`src/rtl/ctrl_sequencer.sv`:
```
// Microprogram sequencer: plays a writable control-word memory onto ctrl_bus,
// one word per clock, for a latched number of passes, with start/busy/done.
module ctrl_sequencer #(
  parameter int DEPTH = 16,
  parameter int AW    = 4,
  parameter int CW    = 8,
  parameter int REP_W = 4
) (
  input  logic             clk,
  input  logic             rst_n,
  input  logic             prog_we,
  input  logic [AW-1:0]    prog_addr,
  input  logic [CW-1:0]    prog_data,
  input  logic [AW-1:0]    prog_len,
  input  logic [REP_W-1:0] rep_cnt,
  input  logic             start,
  input  logic             abort,
  output logic [CW-1:0]    ctrl_bus,
  output logic             busy,
  output logic             done,
  output logic [AW-1:0]    pc,
  output logic [REP_W-1:0] pass_cnt
);

  // Handshake: start is level-sampled and only accepted in IDLE; busy is high
  // for every cycle a program word is on ctrl_bus; done pulses for one cycle
  // after the last word of the last pass (never after abort or reset).
  typedef enum logic [1:0] {S_IDLE, S_RUN, S_DONE} state_t;

  state_t            state, state_nx;
  logic [CW-1:0]     mem [DEPTH];
  logic [AW-1:0]     len, len_nx;
  logic [REP_W-1:0]  passes, passes_nx;
  logic [CW-1:0]     ctrl_nx;
  logic [AW-1:0]     pc_nx, pc_inc;
  logic [REP_W-1:0]  pass_nx;
  logic              busy_nx, done_nx;

  assign pc_inc = pc + AW'(1);

  // Program memory has no reset so a loaded program survives rst_n.
  always_ff @(posedge clk) begin
    if (prog_we && (state == S_IDLE) && !start) begin
      mem[prog_addr] <= prog_data;
    end
  end

  always_comb begin
    state_nx  = state;
    ctrl_nx   = ctrl_bus;
    pc_nx     = pc;
    pass_nx   = pass_cnt;
    len_nx    = len;
    passes_nx = passes;
    case (state)
      S_IDLE: begin
        ctrl_nx = '0;
        if (start) begin
          len_nx    = prog_len;
          passes_nx = (rep_cnt == '0) ? REP_W'(1) : rep_cnt;
          pc_nx     = '0;
          pass_nx   = '0;
          ctrl_nx   = mem[0];
          state_nx  = S_RUN;
        end
      end
      S_RUN: begin
        if (abort) begin
          ctrl_nx  = '0;
          pc_nx    = '0;
          pass_nx  = '0;
          state_nx = S_IDLE;
        end else if (pc < len) begin
          pc_nx   = pc_inc;
          ctrl_nx = mem[pc_inc];
        end else if (pass_cnt < passes - REP_W'(1)) begin
          // Wrap straight back to word 0 so passes run back to back.
          pc_nx   = '0;
          pass_nx = pass_cnt + REP_W'(1);
          ctrl_nx = mem[0];
        end else begin
          ctrl_nx  = '0;
          state_nx = S_DONE;
        end
      end
      S_DONE: begin
        ctrl_nx  = '0;
        pc_nx    = '0;
        pass_nx  = '0;
        state_nx = S_IDLE;
      end
      default: begin
        ctrl_nx  = '0;
        pc_nx    = '0;
        pass_nx  = '0;
        state_nx = S_IDLE;
      end
    endcase
    busy_nx = (state_nx == S_RUN);
    done_nx = (state_nx == S_DONE);
  end

  always_ff @(posedge clk or negedge rst_n) begin
    if (!rst_n) begin
      state    <= S_IDLE;
      ctrl_bus <= '0;
      busy     <= 1'b0;
      done     <= 1'b0;
      pc       <= '0;
      pass_cnt <= '0;
      len      <= '0;
      passes   <= REP_W'(1);
    end else begin
      state    <= state_nx;
      ctrl_bus <= ctrl_nx;
      busy     <= busy_nx;
      done     <= done_nx;
      pc       <= pc_nx;
      pass_cnt <= pass_nx;
      len      <= len_nx;
      passes   <= passes_nx;
    end
  end

endmodule

```
`config.mk`:
```
export PLATFORM = asap7
export DESIGN_NAME = ctrl_sequencer
export DESIGN_NICKNAME = d
export VERILOG_FILES = /design/src/rtl/ctrl_sequencer.sv
export SDC_FILE = /design/constraint.sdc
export NUM_CORES = 1
export LEC_CHECK = 0
export ABC_AREA = 1
export BUFFER_PORTS_ARGS = -buffer_cell BUFx2_ASAP7_75t_R
export CAP_MARGIN = 20
export CORE_MARGIN = 1
export CORE_UTILIZATION = 45
export CORNER = WC
export CTS_CLUSTER_SIZE = 28
export DETAILED_ROUTE_END_ITERATION = 10
export PLACE_DENSITY = 0.74
export SYNTH_ARGS = -nofsm -noshare
export SYNTH_HDL_FRONTEND = slang
export SYNTH_SLANG_ARGS = --single-unit
```
`constraint.sdc`:
```
# times in ps, capacitances in fF
create_clock -name clk -period 1280 [get_ports clk]
set_input_delay 128 -clock clk [delete_from_list [all_inputs] [get_ports clk]]
set_output_delay 128 -clock clk [all_outputs]
set_load 10 [all_outputs]
```
`asap7_excerpts/config.mk`:
```
# Excerpt of asap7/config.mk
# A value set with ?= is a default, which the design's own settings replace.
export DONT_USE_CELLS          = *x1p*_ASAP7* *xp*_ASAP7*
export DONT_USE_CELLS          += SDF* ICG*
export IO_PLACER_H             ?= M4
export IO_PLACER_V             ?= M5
export MIN_ROUTING_LAYER       ?= M2
export MIN_CLK_ROUTING_LAYER   ?= M4
export MAX_ROUTING_LAYER       ?= M7
```
`asap7_excerpts/tech.lef`:
```
# Excerpt of asap7/lef/asap7_tech_1x_201209.lef
LAYER M2
  TYPE ROUTING ;
  DIRECTION HORIZONTAL ;
  WIDTH 0.018 ;
  PITCH 0.045 0.036 ;
END M2
LAYER M3
  TYPE ROUTING ;
  DIRECTION VERTICAL ;
  PITCH 0.036 ;
  WIDTH 0.018 ;
END M3
LAYER M4
  TYPE ROUTING ;
  DIRECTION HORIZONTAL ;
  PITCH 0.048 ;
  WIDTH 0.024 ;
END M4
LAYER M5
  TYPE ROUTING ;
  DIRECTION VERTICAL ;
  PITCH 0.048 ;
  WIDTH 0.024 ;
END M5
LAYER M6
  TYPE ROUTING ;
  DIRECTION HORIZONTAL ;
  PITCH 0.064 ;
  WIDTH 0.032 ;
END M6
LAYER M7
  TYPE ROUTING ;
  DIRECTION VERTICAL ;
  PITCH 0.064 ;
  WIDTH 0.032 ;
  TYPE ROUTING ;
  DIRECTION VERTICAL ;
END M7
# Excerpt of asap7/lef/asap7sc7p5t_28_R_1x_220121a.lef
SITE asap7sc7p5t
  CLASS CORE ;
  SIZE 0.054 BY 0.270 ;
END asap7sc7p5t
```
`asap7_excerpts/setRC.tcl`:
```
# Excerpt of asap7/setRC.tcl
# Resistance in kohm and capacitance in fF, per um of wire. Final timing uses extracted values instead.
set_layer_rc -layer M2 -resistance 4.62311E-02 -capacitance 1.84542E-01
set_layer_rc -layer M3 -resistance 3.63251E-02 -capacitance 1.53955E-01
set_layer_rc -layer M4 -resistance 2.03083E-02 -capacitance 1.89434E-01
set_layer_rc -layer M5 -resistance 1.93005E-02 -capacitance 1.71593E-01
set_layer_rc -layer M6 -resistance 1.18619E-02 -capacitance 1.76146E-01
set_layer_rc -layer M7 -resistance 1.25311E-02 -capacitance 1.47030E-01
set_wire_rc -signal -resistance 3.23151E-02 -capacitance 1.73323E-01
set_wire_rc -clock -resistance 5.13971E-02 -capacitance 1.44549E-01
```
`asap7_excerpts/cells.lib`:
```
/* An excerpt, not the whole library; the values are those that the flow read. It holds, for a
   selection of cell families, the type with the most total area after synthesis (run 1). It also
   covers part of the worst setup path after synthesis (run 1). Delay tables are given for some arcs
   of that path, cut to the rows and columns near its slews and loads. Units and nominal conditions,
   the same in each file, are given once. Everything else is left out. */
/* asap7/lib/NLDM/asap7sc7p5t_AO_RVT_SS_nldm_211120.lib.gz */
library (asap7sc7p5t_AO_RVT_SS_nldm_211120) {
  delay_model : table_lookup;
  capacitive_load_unit (1,ff);
  leakage_power_unit : "1pW";
  time_unit : "1ps";
  voltage_unit : "1V";
  input_threshold_pct_fall : 50;
  input_threshold_pct_rise : 50;
  nom_temperature : 100;
  nom_voltage : 0.63;
  output_threshold_pct_fall : 50;
  output_threshold_pct_rise : 50;
  slew_lower_threshold_pct_fall : 10;
  slew_lower_threshold_pct_rise : 10;
  slew_upper_threshold_pct_fall : 90;
  slew_upper_threshold_pct_rise : 90;
  operating_conditions (PVT_0P63V_100C) {
    process : 1;
    temperature : 100;
    voltage : 0.63;
  }
  cell (AO21x1_ASAP7_75t_R) {
    area : 0.08748;
    leakage_power () {
      value : 1595.57;
    }
    pin (Y) {
      direction : output;
      function : "(A1 * A2) + (B)";
    }
    pin (A1) {
      direction : input;
      capacitance : 0.514506;
    }
    pin (A2) {
      direction : input;
      capacitance : 0.528252;
    }
    pin (B) {
      direction : input;
      capacitance : 0.529141;
    }
  }
}
/* asap7/lib/NLDM/asap7sc7p5t_INVBUF_RVT_SS_nldm_220122.lib.gz */
library (asap7sc7p5t_INVBUF_RVT_SS_nldm_211120) {
  lu_table_template (delay_template_7x7_x1) {
    variable_1 : input_net_transition;
    variable_2 : total_output_net_capacitance;
  }
  cell (INVx1_ASAP7_75t_R) {
    area : 0.04374;
    pin (Y) {
      direction : output;
      function : "!A";
      timing () {
        related_pin : "A";
        timing_sense : negative_unate;
        timing_type : combinational;
        cell_fall (delay_template_7x7_x1) {
          index_1 ("40, 80");
          index_2 ("5.76, 11.52, 23.04, 46.08");
          values ( \
            "45.8725, 73.6283, 129.002, 240.03", \
            "61.344, 89.3587, 144.255, 254.776" \
          );
        }
      }
    }
    pin (A) {
      direction : input;
      capacitance : 0.578766;
    }
  }
}
/* asap7/lib/NLDM/asap7sc7p5t_OA_RVT_SS_nldm_211120.lib.gz */
library (asap7sc7p5t_OA_RVT_SS_nldm_211120) {
  lu_table_template (delay_template_7x7_x1) {
    variable_1 : input_net_transition;
    variable_2 : total_output_net_capacitance;
  }
  cell (OAI21x1_ASAP7_75t_R) {
    area : 0.11664;
    pin (Y) {
      direction : output;
      function : "(!A1 * !A2) + (!B)";
      timing () {
        related_pin : "A2";
        timing_sense : negative_unate;
        timing_type : combinational;
        cell_fall (delay_template_7x7_x1) {
          index_1 ("40, 80");
          index_2 ("5.76, 11.52, 23.04");
          values ( \
            "42.5537, 67.5374, 117.713", \
            "52.697, 78.3975, 128.618" \
          );
        }
      }
    }
    pin (A1) {
      direction : input;
      capacitance : 1.02824;
    }
    pin (A2) {
      direction : input;
      capacitance : 0.874367;
    }
    pin (B) {
      direction : input;
      capacitance : 1.16756;
    }
  }
}
/* asap7/lib/NLDM/asap7sc7p5t_SEQ_RVT_SS_nldm_220123.lib */
library (asap7sc7p5t_SEQ_RVT_SS_nldm_220123) {
  lu_table_template (delay_template_7x7) {
    variable_1 : input_net_transition;
    variable_2 : total_output_net_capacitance;
  }
  cell (DFFASRHQNx1_ASAP7_75t_R) {
    area : 0.37908;
    pin (QN) {
      direction : output;
      function : "IQN";
      timing () {
        related_pin : "CLK";
        timing_sense : non_unate;
        timing_type : rising_edge;
        cell_rise (delay_template_7x7) {
          index_1 ("5, 10");
          index_2 ("2.88, 5.76");
          values ( \
            "97.0244, 119.339", \
            "98.8772, 121.191" \
          );
        }
      }
    }
    pin (CLK) {
      direction : input;
      capacitance : 0.433982;
    }
    pin (D) {
      direction : input;
      capacitance : 0.527811;
    }
    pin (RESETN) {
      direction : input;
      capacitance : 0.704025;
    }
    pin (SETN) {
      direction : input;
      capacitance : 1.02641;
    }
    ff (IQN,IQNN) {
      clear : "!SETN";
      clocked_on : "CLK";
      next_state : "!D";
      preset : "!RESETN";
    }
  }
  cell (DFFHQNx1_ASAP7_75t_R) {
    area : 0.2916;
    leakage_power () {
      value : 3148.24;
    }
    pin (QN) {
      direction : output;
      function : "IQN";
    }
    pin (CLK) {
      direction : input;
      capacitance : 0.446638;
    }
    pin (D) {
      direction : input;
      capacitance : 0.524726;
    }
    ff (IQN,IQNN) {
      clocked_on : "CLK";
      next_state : "!D";
    }
  }
}
/* asap7/lib/NLDM/asap7sc7p5t_SIMPLE_RVT_SS_nldm_211120.lib.gz */
library (asap7sc7p5t_SIMPLE_RVT_SS_nldm_211120) {
  lu_table_template (delay_template_7x7_x1) {
    variable_1 : input_net_transition;
    variable_2 : total_output_net_capacitance;
  }
  cell (NAND2x1_ASAP7_75t_R) {
    area : 0.08748;
    leakage_power () {
      value : 1019.9;
    }
    pin (Y) {
      direction : output;
      function : "(!A) + (!B)";
      timing () {
        related_pin : "B";
        timing_sense : negative_unate;
        timing_type : combinational;
        cell_rise (delay_template_7x7_x1) {
          index_1 ("20, 40");
          index_2 ("0.72, 1.44");
          values ( \
            "17.548, 22.3197", \
            "23.1055, 29.3877" \
          );
        }
      }
    }
    pin (A) {
      direction : input;
      capacitance : 0.924899;
    }
    pin (B) {
      direction : input;
      capacitance : 0.924444;
    }
  }
  cell (NOR2x1_ASAP7_75t_R) {
    area : 0.08748;
    leakage_power () {
      value : 1352.53;
    }
    pin (Y) {
      direction : output;
      function : "(!A * !B)";
    }
    pin (A) {
      direction : input;
      capacitance : 0.940205;
    }
    pin (B) {
      direction : input;
      capacitance : 0.955654;
    }
  }
}
```
The excerpt's cells in the synthesized netlist (run 1)
{ "synth_cells_by_type": {"columns": ["cell_type", "count", "area_um2"], "rows": [
  ["DFFHQNx1", 128, 37.325],
  ["NOR2x1", 181, 15.834],
  ["AO21x1", 130, 11.372],
  ["DFFASRHQNx1", 26, 9.856],
  ["NAND2x1", 85, 7.436],
  ["OAI21x1", 42, 4.899],
  ["INVx1", 77, 3.368],
  ["types not in the excerpt (25)", 213, 24.946],
  ["total", 882, 115.036]
]} }

Worst setup path after synthesis (run 1), arc by arc
Ideal clock, no wire load.
{ "synth_path_start": {"path_type": "register to register", "launch_clk_at_ps": 0.0} }
{ "synth_path_arcs": {"columns": ["cell_type", "arc", "edges", "input_slew_ps", "fanout", "load_cap_fF", "cell_delay_ps", "out_arrival_ps"], "rows": [
  ["DFFASRHQNx1", "CLK->QN", "rise->rise", 0.0, 5, 4.05, 104.2, 104.2],
  ["INVx1", "A->Y", "rise->fall", 77.8, 4, 13.13, 96.2, 200.4],
  ["NAND3x1", "C->Y", "fall->rise", 136.9, 2, 1.75, 68.4, 268.8],
  ["OAI21x1", "B->Y", "rise->fall", 72.7, 1, 0.87, 27.9, 296.7],
  ["OAI21x1", "A2->Y", "fall->rise", 29.8, 4, 3.52, 39.4, 336.0],
  ["OAI21x1", "A2->Y", "rise->fall", 62.4, 6, 5.82, 48.5, 384.5],
  ["INVx2", "A->Y", "fall->rise", 65.9, 3, 2.77, 31.1, 415.6],
  ["NAND2x1", "B->Y", "rise->fall", 37.2, 1, 0.92, 18.5, 434.1],
  ["NAND2x1", "B->Y", "fall->rise", 20.1, 1, 0.53, 16.3, 450.4]
]} }
{ "synth_path_end": {"arrival_ps": 450.4, "required_time_ps": 1242.7, "path_slack_ps": 792.3} }

==> impl_metrics.yaml, run 1 <==
run_status:
  status: "complete, no violations"
timing:
  finClkSkew_ps: 10.0
  setup-violations-final: 0
  finalHoldViolations: 0
  fin_crit_ps: 749
  fmax_mhz: 1330
  relSlewSlack_pct: 23.3
  final.setup.tns_ps: 0
  fin_ws_ps: 531
  worst_pin_slew_ps: 246
  slew_violations: 0
  min_period_over_period_pct: 58.5
  rsz0062_at_grt: "false"
drt:
  first_pass_iters: 3
  post_drt_wl_per_cell_um: 2.19
  dr_wl_m4_um: 225
  via_per_inst: 7.14
  dr.first_iter.drc_count: 111
  drc_errors: 0
  routed-via-count: 7519
  totalWireLength_mm: 2.31
  ant_nets: 0
  wl_m3_mm: 1.05
  wl_m2_um: 988
setup_path:
  crit_required_ps: 1152
  criticalPathCategory: "flop to output port"
  start_kind: "flop"
  crit_path_end_kind: "output port"
  startpoint: "pc[1]$_DFFE_PN0P_"
  worstReg2RegStart: "pc[1]$_DFFE_PN0P_"
  critPathArrivalTime_ps: 621
  critPathSlowestCell: "DFFASRHQNx1"
  crit_chain: "INVx2, BUFx2, BUFx2"
  crit_top_cell: "BUFx2"
  crit_fanout: 23
  slowest_delay_ps: 167
floorplanning:
  design.core.area_um2: 249
  die-area_um2: 324
  initial_core_util_pct: 46.1
  ioPinCount: 43
  die_w_um: 18.0
  fp.dieH_um: 18.0
  fp-row-count: 58
clocking:
  hold_buffers: 0
  clkSinkCount: 154
  cts_max_level: 4
  cts.path.max_buffers: 2
  cts_setup_buffers: 0
  cts_tree: "done"
  post_cts_resized: 0
  numCtsBuffers: 17
  root_buffer: "BUFx4"
  clk_pin_slew_worst_paths_ps: 25
  insertion_delay_ps: 127
cells_and_area:
  area_delta_synth_final_pct: 8.47
  utilization_pct: 50.0
  fill_cells: 1255
  regArea_um2: 47.2
  multiInputGateArea_um2: 59.8
  n_antenna_cell: 0
  final_cell_area_um2: 125
  num-nets-final: 949
  drive_above_1_share_pct: 14.9
logic_synthesis:
  synth_cell_types: 32
  synth_top_cell_by_area: "DFFHQNx1"
  yosys.area.top_type_share_pct: 32.4
  syn_avg_cell_area_um2: 0.130
  synth_area_um2: 115
  synth_top_cells_by_count: "181 x NOR2x1, 130 x AO21x1, 128 x DFFHQNx1"
  ys_ff_latch: 154
  ys_top_cells_by_area: "DFFHQNx1 32%, NOR2x1 14%, AO21x1 9.9%"
  ys_seq_area_share_pct: 41.0
  async_flop_share_pct: 16.9
  yosysMostFrequentCell: "NOR2x1"
  yosys_warnings: 1
  synthCells: 882
  synthFlopType: "DFFHQNx1"
pwr:
  total_power_uw: 626
  p_leak_uw: 1.27
  vdd_drop_max_uv: 2210
  pwr_density_cell_mw_per_mm2: 5010
placement:
  pre_cts_ws_ps: 549
  gp_congestion: 0.571
  dp_hpwl_mm: 1.62
  port_buffers: 42
  place_area_um2: 119
global_route:
  grt_pass1_wl_mm: 3.59
  use_m4_pct: 2.16
  grt_max_degree: 27
  top_usage_layer: "M2"
  gr-usage-m2_pct: 22.8
  first_global_vias: 6611
  grt_use_m3_pct: 16.4
  track_usage_pct: 8.87
  grt_overflow: 0
run:
  drv_cap: 0
worst_hold_path:
  min_path_type: "input port to flop"
  hp-start: "prog_len[2]"
## sequential cells by signal, summed over array words and instances (netlist names)
signal and flops:
state 1, mem 128, pc 4, len 4, passes 4, done 1
pass_cnt 4, ctrl_bus 8
## cell type report
type	instances	area share, %
Clock inverter	12	1.65
Tap cell	116	2.71
Sequential cell	154	37.8
Clock buffer	20	3.20
Multi-Input combinational cell	595	47.9
Tie cell	26	0.911
Timing Repair Buffer	47	2.75
Inverter	83	3.03
## worst paths after layout
check,to,slack [ps],cells past startpoint
worst max-delay path,pc[1],531,3
worst min-delay path,len[2]$_DFFE_PN0P_,33,2
worst max register to register,ctrl_bus[4]$_DFF_PN0_,535,8
worst min register to register,mem[4][2]$_DFFE_PP_,98,2
max in group asynchronous,passes[0]$_DFFE_PN1P_,1144,1
min in group asynchronous,pass_cnt[0]$_DFFE_PN0P_,33,1
## through the flow
step                hold WS (ps)  std cells
global placement            98.2       1021
global route                25.4       1053
CTS                         29.4       1053
finish                      33.0       1053
detailed placement          97.0       1021
floorplan                   85.2        907
## routing by layer
layer | share of wire [%] | vias to the layer above
M7 | 0 | -
M6 | 0 | 0
M5 | 1.9 | 0
M4 | 9.7 | 35
M3 | 46 | 389
M2 | 43 | 4166
M1 | - | 2929
## worst max-delay path: cells and delay by family, from the launching register on
family	cells	cell delay (ps)
flip-flops	1	167
buffers and inverters	3	322
## report_power, final
group / total [uW] / internal (uW) / switching (uW)
Clock: 104 / 55.8 / 48.3
Sequential: 240 / 197 / 42.4
Combinational: 282 / 120 / 160
Total: 626 / 373 / 251
## placed cells by master (no fill, tap or decap), types with 5 or more instances in the layout
cell	synthesis	routed
BUFx10	0	16
AOI21x1	40	40
AOI22x1	33	33
TIEHIx1	1	26
DFFHQNx1	128	128
OAI22x1	13	13
NOR2x2	16	16
AND3x1	6	6
NAND2x1	85	85
NOR2x1	181	181
XOR2x2	5	5
INVx3	3	6
AND2x2	9	9
OA21x2	13	13
DFFASRHQNx1	26	26
OAI21x1	42	42
INVx1	77	76
AO21x1	130	130
BUFx2	22	48
## logic make-up (layout without fill, tap and decap cells)
kind of cell             after synthesis  in the layout  share of synthesized area (%)
AND/OR/NAND/NOR                      310            310                           24.9
flip-flops                           154            154                           41.0
other                                  1             26                         0.0380
buffers and inverters                132            162                           6.95
adder cells (fa/ha/maj)                1              1                          0.114
AO/OA/AOI/OAI                        277            277                           26.0
XOR/XNOR                               7              7                          0.976
Power figures use the tool's default switching activity.
==> run 2, diff against run 1 <==
- PLACE_DENSITY: 0.74 -> 0.76
- clock period: 1280 -> 630 ps (I/O delays scaled with it)
==> impl_metrics.yaml, run 2 (synthesis gave the netlist of run 1 again) <==
run_status:
  status: "complete, no violations"
clocking:
  numCtsBuffers: 17
  clkSinkCount: 154
  clk_pin_slew_worst_paths_ps: 27
  cts_max_level: 4
  root_buffer: "BUFx4"
  insertion_delay_ps: 125
  post_cts_resized: 0
  cts.path.max_buffers: 2
  cts_tree: "done"
floorplanning:
  fp.dieH_um: 18.0
  design.core.area_um2: 249
  fp-row-count: 58
  initial_core_util_pct: 46.1
  die_w_um: 18.0
  ioPinCount: 43
  die-area_um2: 324
pwr:
  pwr_density_cell_mw_per_mm2: 10200
  vdd_drop_max_uv: 4320
  total_power_uw: 1290
  p_leak_uw: 1.32
cells_and_area:
  drive_above_1_share_pct: 17.2
  area_delta_synth_final_pct: 10.3
  largest_reg_flops: 128
  fill_cells: 1202
  num-nets-final: 974
  mostFrequentLayoutCell: "NOR2x1"
  stdcell_count: 1078
  utilization_pct: 50.8
  regArea_um2: 47.2
  final_cell_mix: "181 x NOR2x1, 130 x AO21x1, 128 x DFFHQNx1, 85 x NAND2x1, 76 x INVx1"
  top_regs: "mem: 128 flops, ctrl_bus: 8 flops"
  top_register: "mem"
  n_antenna_cell: 0
  multiInputGateArea_um2: 59.8
global_route:
  first_global_vias: 6811
  grt_pass1_wl_mm: 3.59
  grt_max_degree: 27
  track_usage_pct: 8.80
  grt_overflow: 0
drt:
  drc_errors: 0
  ant_nets: 0
  totalWireLength_mm: 2.31
  dr.first_iter.drc_count: 119
  post_drt_wl_per_cell_um: 2.14
  via_per_inst: 7.02
  first_pass_iters: 5
  routed-via-count: 7563
setup_path:
  crit_path_end_kind: "output port"
  crit_fanout: 19
  critPathArrivalTime_ps: 516
  startpoint: "pc[1]$_DFFE_PN0P_"
  start_kind: "flop"
  crit_required_ps: 567
  worstReg2RegStart: "pc[0]$_DFFE_PN0P_"
  criticalPathCategory: "flop to output port"
placement:
  dp_hpwl_mm: 1.62
  gp_congestion: 0.575
  port_buffers: 42
  dp_cells: 1026
timing:
  worst_pin_slew_ps: 259
  min_period_over_period_pct: 91.9
  slew_violations: 0
  relSlewSlack_pct: 19.1
  fmax_mhz: 1730
  fin_crit_ps: 579
  final.setup.tns_ps: 0
  setup-violations-final: 0
  rsz0062_at_grt: "false"
  finalHoldViolations: 0
  holdWs_ps: 6.83
  finClkSkew_ps: 8.76
worst_hold_path:
  min_path_type: "input port to flop"
  hp-start: "prog_data[3]"
run:
  drv_cap: 0
==> run 2: cell types whose count changed in the layout (fill, tap and decap cells not counted), moves of 2 or more <==
cell / before / now
INVx5: 4 / 1
INVx3: 6 / 4
BUFx3: 0 / 2
CKINVDCx5p33: 2 / 0
INVx6: 1 / 6
BUFx2: 48 / 70
==> run 2: layer usage <==
layer / GRT usage (%) / up-vias / share of wire [%] / routed length (um)
M2: 22.0 / 4182 / 41 / 956
M5: 1.34 / 0 / 1.1 / 25
M4: 2.16 / 22 / 9.4 / 217
M1: - / 2979 / - / -
M7: 0 / - / 0 / 0
M6: 0 / 0 / 0 / 0
M3: 17.5 / 380 / 48 / 1110
==> run 2: timing repair <==
action	CTS	global route
hold buffers	20	0
setup buffers	0	0
hold endpoints to repair	34	0
==> run 2: power by group <==
part	internal (uW)	switching [uW]	total, uW	leakage [uW]
Sequential	400	86.3	487	0.478
Clock	130	98.6	229	0.117
Combinational	246	326	573	0.721
==> run 2: layout make-up <==
| class | instances | share of cell area [%] |
|---|---|---|
| Tie cell | 26 | 0.897 |
| Clock inverter | 10 | 1.24 |
| Clock buffer | 22 | 3.66 |
| Multi-Input combinational cell | 595 | 47.2 |
| Sequential cell | 154 | 37.2 |
| Timing Repair Buffer | 72 | 4.20 |
| Inverter | 83 | 2.98 |
| Tap cell | 116 | 2.67 |
==> run 2: through the flow <==
step,setup WS (ps),area (um^2)
final,51.2,127
after floorplan,142,116
after global routing,33.2,127
after detailed placement,97.9,119
after CTS,49.9,127
after global placement,105,119
==> run 2: path summary, 6_finish.rpt <==
path	endpoint	slack (ps)	cells after the start
worst max-delay path	pc[1]	51	3
worst min-delay path	mem[10][3]$_DFFE_PP_	7	2
worst max register to register	ctrl_bus[7]$_DFF_PN0_	83	9
worst min register to register	mem[4][0]$_DFFE_PP_	99	2
max in group asynchronous	ctrl_bus[2]$_DFF_PN0_	505	5
min in group asynchronous	passes[0]$_DFFE_PN1P_	12	5
==> run 2: worst max-delay path, cell delays in order, from the launching register on <==
cell	delay, ps
DFFASRHQNx1	137
INVx2	44
BUFx2	105
BUFx2	94
==> run 3, diff against run 2 <==
- REMOVE_ABC_BUFFERS: default -> 1
==> impl_metrics.yaml, run 3 (synthesis gave the netlist of run 1 again) <==
run_status:
  status: "complete, no violations"
placement:
  port_buffers: 42
  pre_cts_ws_ps: 109
  place_area_um2: 119
  dp_hpwl_mm: 1.60
  gp_congestion: 0.560
timing:
  finalHoldViolations: 0
  fmax_mhz: 1710
  fin_ws_ps: 44.8
  fin_crit_ps: 585
  relSlewSlack_pct: 22.5
  min_period_over_period_pct: 92.9
  slew_violations: 0
  setup-violations-final: 0
  finClkSkew_ps: 9.23
  worst_pin_slew_ps: 248
  holdWs_ps: 4.96
  rsz0062_at_grt: "false"
clocking:
  post_cts_resized: 0
  clkSinkCount: 154
  root_buffer: "BUFx4"
  numCtsBuffers: 17
  clk_pin_slew_worst_paths_ps: 27
  cts_max_level: 4
  insertion_delay_ps: 129
  cts_tree: "done"
  cts.path.max_buffers: 2
floorplanning:
  die_w_um: 18.0
  design.core.area_um2: 249
  ioPinCount: 43
  initial_core_util_pct: 46.1
  fp-row-count: 58
  die-area_um2: 324
  fp.dieH_um: 18.0
cells_and_area:
  utilization_pct: 51.2
  top_regs: "mem: 128 flops, ctrl_bus: 8 flops"
  final_cell_area_um2: 128
  final_cell_mix: "181 x NOR2x1, 130 x AO21x1, 128 x DFFHQNx1, 85 x NAND2x1, 76 x INVx1"
  largest_reg_flops: 128
  mostFrequentLayoutCell: "NOR2x1"
  top_register: "mem"
  n_antenna_cell: 0
  drive_above_1_share_pct: 17.3
  area_delta_synth_final_pct: 11.0
  num-nets-final: 976
pwr:
  total_power_uw: 1270
  p_leak_uw: 1.30
  vdd_drop_max_uv: 4040
  pwr_density_cell_mw_per_mm2: 9970
setup_path:
  crit_path_end_kind: "output port"
  criticalPathCategory: "flop to output port"
  crit_required_ps: 567
  start_kind: "flop"
  critPathArrivalTime_ps: 522
  crit_fanout: 24
drt:
  post_drt_wl_per_cell_um: 2.15
  routed-via-count: 7594
  drc_errors: 0
  totalWireLength_mm: 2.33
  via_per_inst: 7.03
  dr.first_iter.drc_count: 124
  ant_nets: 0
  first_pass_iters: 3
global_route:
  grt_max_degree: 30
  grt_overflow: 0
  track_usage_pct: 8.84
  grt_pass1_wl_mm: 3.60
  first_global_vias: 6722
run:
  drv_cap: 0
worst_hold_path:
  min_path_type: "input port to flop"
-- run 3: cell types whose count changed in the layout (fill, tap and decap cells not counted), sizes merged --
cell	delta
CKINVDC	+6
INV	-3
BUF	-1
-- run 3: worst paths after layout --
check | from | to | slack [ps] | depth (start not counted)
worst min-delay path | prog_data[4] | mem[7][4]$_DFFE_PP_ | 5 | 2
worst min register to register | mem[4][7]$_DFFE_PP_ | mem[4][7]$_DFFE_PP_ | 98 | 2
worst max register to register | pc[1]$_DFFE_PN0P_ | ctrl_bus[4]$_DFF_PN0_ | 97 | 8
worst max-delay path | pc[0]$_DFFE_PN0P_ | pc[0] | 45 | 4
max in group asynchronous | rst_n | ctrl_bus[1]$_DFF_PN0_ | 515 | 5
min in group asynchronous | rst_n | passes[0]$_DFFE_PN1P_ | 9 | 5
-- run 3: stage by stage --
stage	instances	TNS [ps]
CTS	1078	0
detailed placement	1026	0
global placement	1026	0
finish	1080	0
floorplan	858	-2810
global route	1080	0
-- run 3: critical path, stage by stage (launching register included) --
cell	delay, ps
DFFASRHQNx1	109
BUFx3	70
INVx2	29
BUFx3	83
BUFx2	89
-- run 3: power breakdown --
group	internal, uW	switching (uW)
Clock	110	104
Sequential	400	85.1
Combinational	246	326
Total	757	515
-- run 3: layer usage --
layer | global-route usage (%) | up-vias | wire, um
M7 | 0 | - | 0
M6 | 0 | 0 | 0
M5 | 1.49 | 0 | 25
M4 | 2.50 | 30 | 232
M3 | 16.6 | 388 | 1080
M2 | 22.7 | 4193 | 988
M1 | - | 2983 | -
-- run 3: timing repair --
item	4_1_cts	5_1_grt
endpoints found under the hold margin	34	4
hold buffers	20	2
setup endpoints to repair	0	0
setup buffers	0	0
-- run 3: layout make-up --
| type | instances | area [um^2] |
|---|---|---|
| Clock inverter | 13 | 3.11 |
| Clock buffer | 19 | 3.78 |
| Sequential cell | 154 | 47.2 |
| Multi-Input combinational cell | 595 | 59.8 |
| Inverter | 83 | 3.78 |
| Tie cell | 26 | 1.14 |
| Tap cell | 116 | 3.38 |
| Fill cell | 1251 | 122 |
| Timing Repair Buffer | 74 | 5.45 |
